===== src/rtl/func_equiv_sweeper.sv =====
// Exhaustive equivalence sweeper: walks every minterm onto vec_out, compares f_a/f_b
// after SETTLE cycles, counts non-don't-care mismatches and records the lowest one.
module func_equiv_sweeper #(
    parameter int N_IN   = 4,
    parameter int SETTLE = 1
) (
    input  logic                   clk,
    input  logic                   rst_n,
    input  logic                   start,
    input  logic [(1<<N_IN)-1:0]   dc_mask,
    output logic [N_IN-1:0]        vec_out,
    input  logic                   f_a,
    input  logic                   f_b,
    output logic                   busy,
    output logic                   done,
    output logic                   equal,
    output logic [N_IN:0]          mismatch_cnt,
    output logic [N_IN-1:0]        first_mismatch,
    output logic                   first_valid
);

    localparam logic [N_IN-1:0] LAST_VEC    = '1;
    localparam logic [3:0]      SETTLE_LAST = 4'(SETTLE - 1);

    typedef enum logic [1:0] {IDLE, APPLY, SAMPLE, DONE} state_t;

    state_t          state_q;
    logic [N_IN-1:0] vec_q;
    logic [3:0]      settle_q;
    logic            busy_q;
    logic            done_q;
    logic            equal_q;
    logic [N_IN:0]   cnt_q;
    logic [N_IN:0]   cnt_d;
    logic [N_IN-1:0] first_q;
    logic            fv_q;
    logic            hit;

    always_comb begin
        hit   = (f_a ^ f_b) & ~dc_mask[vec_q];
        cnt_d = hit ? cnt_q + (N_IN+1)'(1) : cnt_q;
    end

    always_ff @(posedge clk or negedge rst_n) begin
        if (!rst_n) begin
            state_q  <= IDLE;
            vec_q    <= '0;
            settle_q <= '0;
            busy_q   <= 1'b0;
            done_q   <= 1'b0;
            equal_q  <= 1'b0;
            cnt_q    <= '0;
            first_q  <= '0;
            fv_q     <= 1'b0;
        end else begin
            done_q <= 1'b0;
            case (state_q)
                IDLE: begin
                    if (start) begin
                        state_q  <= APPLY;
                        vec_q    <= '0;
                        settle_q <= '0;
                        busy_q   <= 1'b1;
                        equal_q  <= 1'b0;
                        cnt_q    <= '0;
                        first_q  <= '0;
                        fv_q     <= 1'b0;
                    end
                end
                APPLY: begin
                    settle_q <= settle_q + 4'd1;
                    if (settle_q == SETTLE_LAST) begin
                        state_q <= SAMPLE;
                    end
                end
                SAMPLE: begin
                    cnt_q <= cnt_d;
                    if (hit && !fv_q) begin
                        first_q <= vec_q;
                        fv_q    <= 1'b1;
                    end
                    // Last minterm: vec_out stays parked here until the next start.
                    if (vec_q == LAST_VEC) begin
                        state_q <= DONE;
                        busy_q  <= 1'b0;
                        done_q  <= 1'b1;
                        equal_q <= (cnt_d == '0);
                    end else begin
                        vec_q    <= vec_q + N_IN'(1);
                        settle_q <= '0;
                        state_q  <= APPLY;
                    end
                end
                DONE: begin
                    state_q <= IDLE;
                end
                default: begin
                    state_q <= IDLE;
                end
            endcase
        end
    end

    assign vec_out        = vec_q;
    assign busy           = busy_q;
    assign done           = done_q;
    assign equal          = equal_q;
    assign mismatch_cnt   = cnt_q;
    assign first_mismatch = first_q;
    assign first_valid    = fv_q;

endmodule


===== config.mk =====
export PLATFORM = ihp-sg13g2
export DESIGN_NAME = func_equiv_sweeper
export DESIGN_NICKNAME = d
export VERILOG_FILES = /design/src/rtl/func_equiv_sweeper.sv
export SDC_FILE = /design/constraint.sdc
export NUM_CORES = 1
export LEC_CHECK = 0
export BUFFER_PORTS_ARGS = -buffer_cell sg13g2_buf_2
export CAP_MARGIN = 10
export CORE_MARGIN = 20
export CORE_UTILIZATION = 53
export CTS_BUF_LIST = sg13g2_buf_4 sg13g2_buf_8
export DETAILED_ROUTE_END_ITERATION = 12
export PLACE_DENSITY_LB_ADDON = 0.25
export SLEW_MARGIN = 30
export SYNTH_ARGS = -nofsm -noshare
export SYNTH_HDL_FRONTEND = slang
export SYNTH_SLANG_ARGS = --single-unit

===== constraint.sdc =====
create_clock -name clk -period 1.7 [get_ports clk]
set_clock_uncertainty 0.2 [all_clocks]
set_input_delay 0.34 -clock clk [delete_from_list [all_inputs] [get_ports clk]]
set_output_delay 0.34 -clock clk [all_outputs]
set_load 0.02 [all_outputs]

==> impl_metrics.yaml <==
run_status:
  status: "completed"
yosys:
  yosysWarnings: 1
  seq_area_frac_synth_pct: 45.9
  syn_nets: 172
  synth_area_per_cell_um2: 16.3
  syn_inst: 151
  syn-cell-area_um2: 2460
  synth.distinct_cells: 25
  ys_seq_elements: 23
timing:
  drv_fanout: 0
  rsz0062_at_grt: "no"
  tightestPinTransition_ns: 0.238
  min_period_over_period_pct: 93.9
  fin_crit_ns: 1.60
  max_slew_margin_pct: 90.5
  max_freq_mhz: 626
  hold_viol_final: 0
  setup_viol_count_final: 0
  maxSlewViolCount: 0
  setup_slack_ns: 0.104
  setup_tns_ns: 0
critical_path:
  crit_path_top_delay_cell: "dfrbpq_2"
  critPathKind: "register to register"
  regToRegEndpoint: "mismatch_cnt[3]$_DFFE_PN0P_"
  cp-end-kind: "register"
  crit_chain: "mux4_1 > mux2_1 > a221oi_1 > buf_2 > buf_1 > a21o_1 > a22oi_1"
  rr_startpoint: "vec_out[2]$_DFFE_PN0P_"
  max_stage_delay_ns: 0.26
  required_ns: 1.57
  rrSetupSlack_ns: 0.10
  cp_data_arrival_time_ns: 1.47
  critPathMaxFanout: 6
  start_kind: "register"
  reg2reg_depth: 7
drt:
  drc: 0
  drt_iter0_markers: 76
  finalWirelength_mm: 4.81
  viasPerCell: 6.18
  vias: 1229
  wl_per_cell_um: 24.2
  dr.pass1.iters: 4
  detail-route-antenna-nets: 0
global_route:
  grt_use_total_pct: 5.88
  grt_first_pass_wirelength_mm: 7.91
  grt_pass1_vias: 1255
  overflow: 0
  antenna_found_initial: 0
  grt_start_max_net_pins: 9
min_path:
  min_to: "equal$_DFFE_PN0P_"
  hold_path.class: "register to register"
  worstHoldStart: "equal$_DFFE_PN0P_"
  min_path_cells: 2
cells_and_area:
  antennaDiodeCount: 0
  final.fill_count: 235
  fin_nets: 221
  multiInputGateArea_um2: 1180
  syn2layout_area_growth_pct: 16.1
  drive_above_1_share_pct: 23.6
  seq_area_um2: 1130
cts:
  cts_tree: "done"
  postCtsResizedCells: 0
  cts.root.buffer_cell: "buf_4"
  clk_pin_slew_ns: 0.05
  insertion_delay_ns: 0.19
  cts_buffers: 5
  cts.sinks: 23
  cts_setup_buffers: 0
  htreeDepth: 2
  cts_hold_repair.buffers: 0
  clk_path_buf_depth: 2
floorplan:
  tap_cells: 0
  placementRows: 17
  initial_core_util_pct: 56.5
  dieArea_um2: 11700
  io_pins: 38
  die_h_um: 108
  fp.dieW_um: 108
  coreArea_um2: 4350
power_and_ir_drop:
  p_seq_share_pct: 56.3
  netSwitchingPower_mw: 0.530
  pwr_density_cell_nw_per_um2: 627
  switching_share_pct: 29.6
  p_int_mw: 1.26
  comb_power_share_pct: 31.3
  ir_worst_vdd_mv: 5.67
  p_leak_nw: 106
  clockPowerShare_pct: 12.4
flow_run:
  max_cap_viol_count: 0
placed_design:
  dpl.hpwl_mm: 3.77
  dpl_worst_slack_ns: 0.0264
  place.gp.congestion: 0.550
  numPortBuffers: 37
[routing by layer]
metal | wire length [µm] | global-route usage, % | up-vias
Metal2 | 2510 | 14.9 | 549
Metal1 | - | - | 649
Metal4 | 104 | 0 | 0
Metal5 | 0 | 0 | -
Metal3 | 2190 | 9.33 | 31
[registers in the layout, summed over array words and instances (netlist names)]
| signal | flops |
|---|---|
| equal | 1 |
| mismatch_cnt | 5 |
| settle_q | 4 |
| done | 1 |
| state_q | 2 |
| busy | 1 |
| vec_out | 4 |
| first_mismatch | 4 |
| first_valid | 1 |
[area by class of cell]
| class | instances | area share, % |
|---|---|---|
| inverters | 6 | 1.15 |
| repair buffers | 50 | 15.2 |
| clock inverters | 1 | 0.191 |
| flip-flops and latches | 23 | 39.6 |
| clock buffers | 5 | 2.54 |
| multi-input cells | 114 | 41.3 |
[layout by cell type (no fill, tap or decap), types with 7 or more instances in the layout]
master    Yosys  layout
o21ai_1      23      23
nand3_1       7       7
buf_1         3      11
buf_2         3      39
a21oi_1       7       7
nor2_1       14      14
nand2b_1     13      13
nand2_1       7       7
inv_1         6       7
dfrbpq_1     23      22
a21o_1        8       8
[Yosys cell counts]
master	count	area (µm²)
nor2b_1	3	27.2
nand2_2	1	10.9
nand2b_1	13	118
and2_1	4	36.3
nand2_1	7	50.8
xnor2_1	1	14.5
nor2b_2	1	12.7
a21oi_1	7	63.5
buf_2	3	27.2
or2_1	3	27.2
nor2_1	14	102
nor3_1	6	54.4
buf_16	1	45.4
dfrbpq_1	23	1130
buf_8	1	23.6
nand3_1	7	63.5
a221oi_1	1	14.5
o21ai_1	23	209
nor4_1	2	21.8
a22oi_1	6	65.1
a21o_1	8	102
inv_1	6	32.7
mux4_1	3	114
mux2_1	4	72.6
buf_1	3	21.8
[per-stage QoR]
| step | util, % | instance area, µm² | power (mW) | hold WS, ns | instances |
|---|---|---|---|---|---|
| after detailed placement | 63.7 | 2770 | 1.57 | 0.0999 | 193 |
| after global placement | 63.7 | 2770 | 1.55 | 0.0856 | 193 |
| final | 65.6 | 2850 | 1.79 | 0.103 | 199 |
| after floorplan | - | 2460 | 1.42 | 0.0775 | 151 |
| after global routing | 65.6 | 2850 | 1.89 | 0.130 | 199 |
| after CTS | 65.5 | 2850 | 1.79 | 0.113 | 199 |
[logic make-up after synthesis]
logic type	after synthesis	share of synthesized area [%]
buffers and inverters	14	6.13
AND/OR/NAND/NOR	61	21.3
multiplexers	7	7.61
XOR/XNOR	1	0.591
AO/OA/AOI/OAI	45	18.5
flip-flops	23	45.9
[worst max-delay path: cells and delay by family, from the launching register on]
kind / cells / cell delay [ns]
muxes: 2 / 0.38
DFF: 1 / 0.26
AOI/OAI and AO/OA: 3 / 0.34
buffers and inverters: 2 / 0.31
[worst max-delay path by stage]
stage                            from                     endpoint  slack, ns
4_1_cts        vec_out[2]$_DFFE_PN0P_  mismatch_cnt[3]$_DFFE_PN0P_       0.01
2_1_floorplan  vec_out[2]$_DFFE_PN0P_  mismatch_cnt[3]$_DFFE_PN0P_       0.16
5_1_grt        vec_out[2]$_DFFE_PN0P_  mismatch_cnt[3]$_DFFE_PN0P_       0.01
3_3_place_gp              dc_mask[15]  mismatch_cnt[3]$_DFFE_PN0P_       0.07
6_report       vec_out[2]$_DFFE_PN0P_  mismatch_cnt[3]$_DFFE_PN0P_       0.10
3_5_place_dp              dc_mask[14]  mismatch_cnt[3]$_DFFE_PN0P_       0.03
[power by group through the flow]
stage / Sequential, mW / Clock [mW] / Combinational, mW
2_1_floorplan: 1.01 / 0 / 0.407
3_3_place_gp: 1.01 / 0 / 0.544
3_5_place_dp: 1.02 / 0 / 0.556
4_1_cts: 1.01 / 0.229 / 0.559
5_1_grt: 1.02 / 0.249 / 0.618
6_report: 1.01 / 0.222 / 0.559
Power figures use the tool's default switching activity.
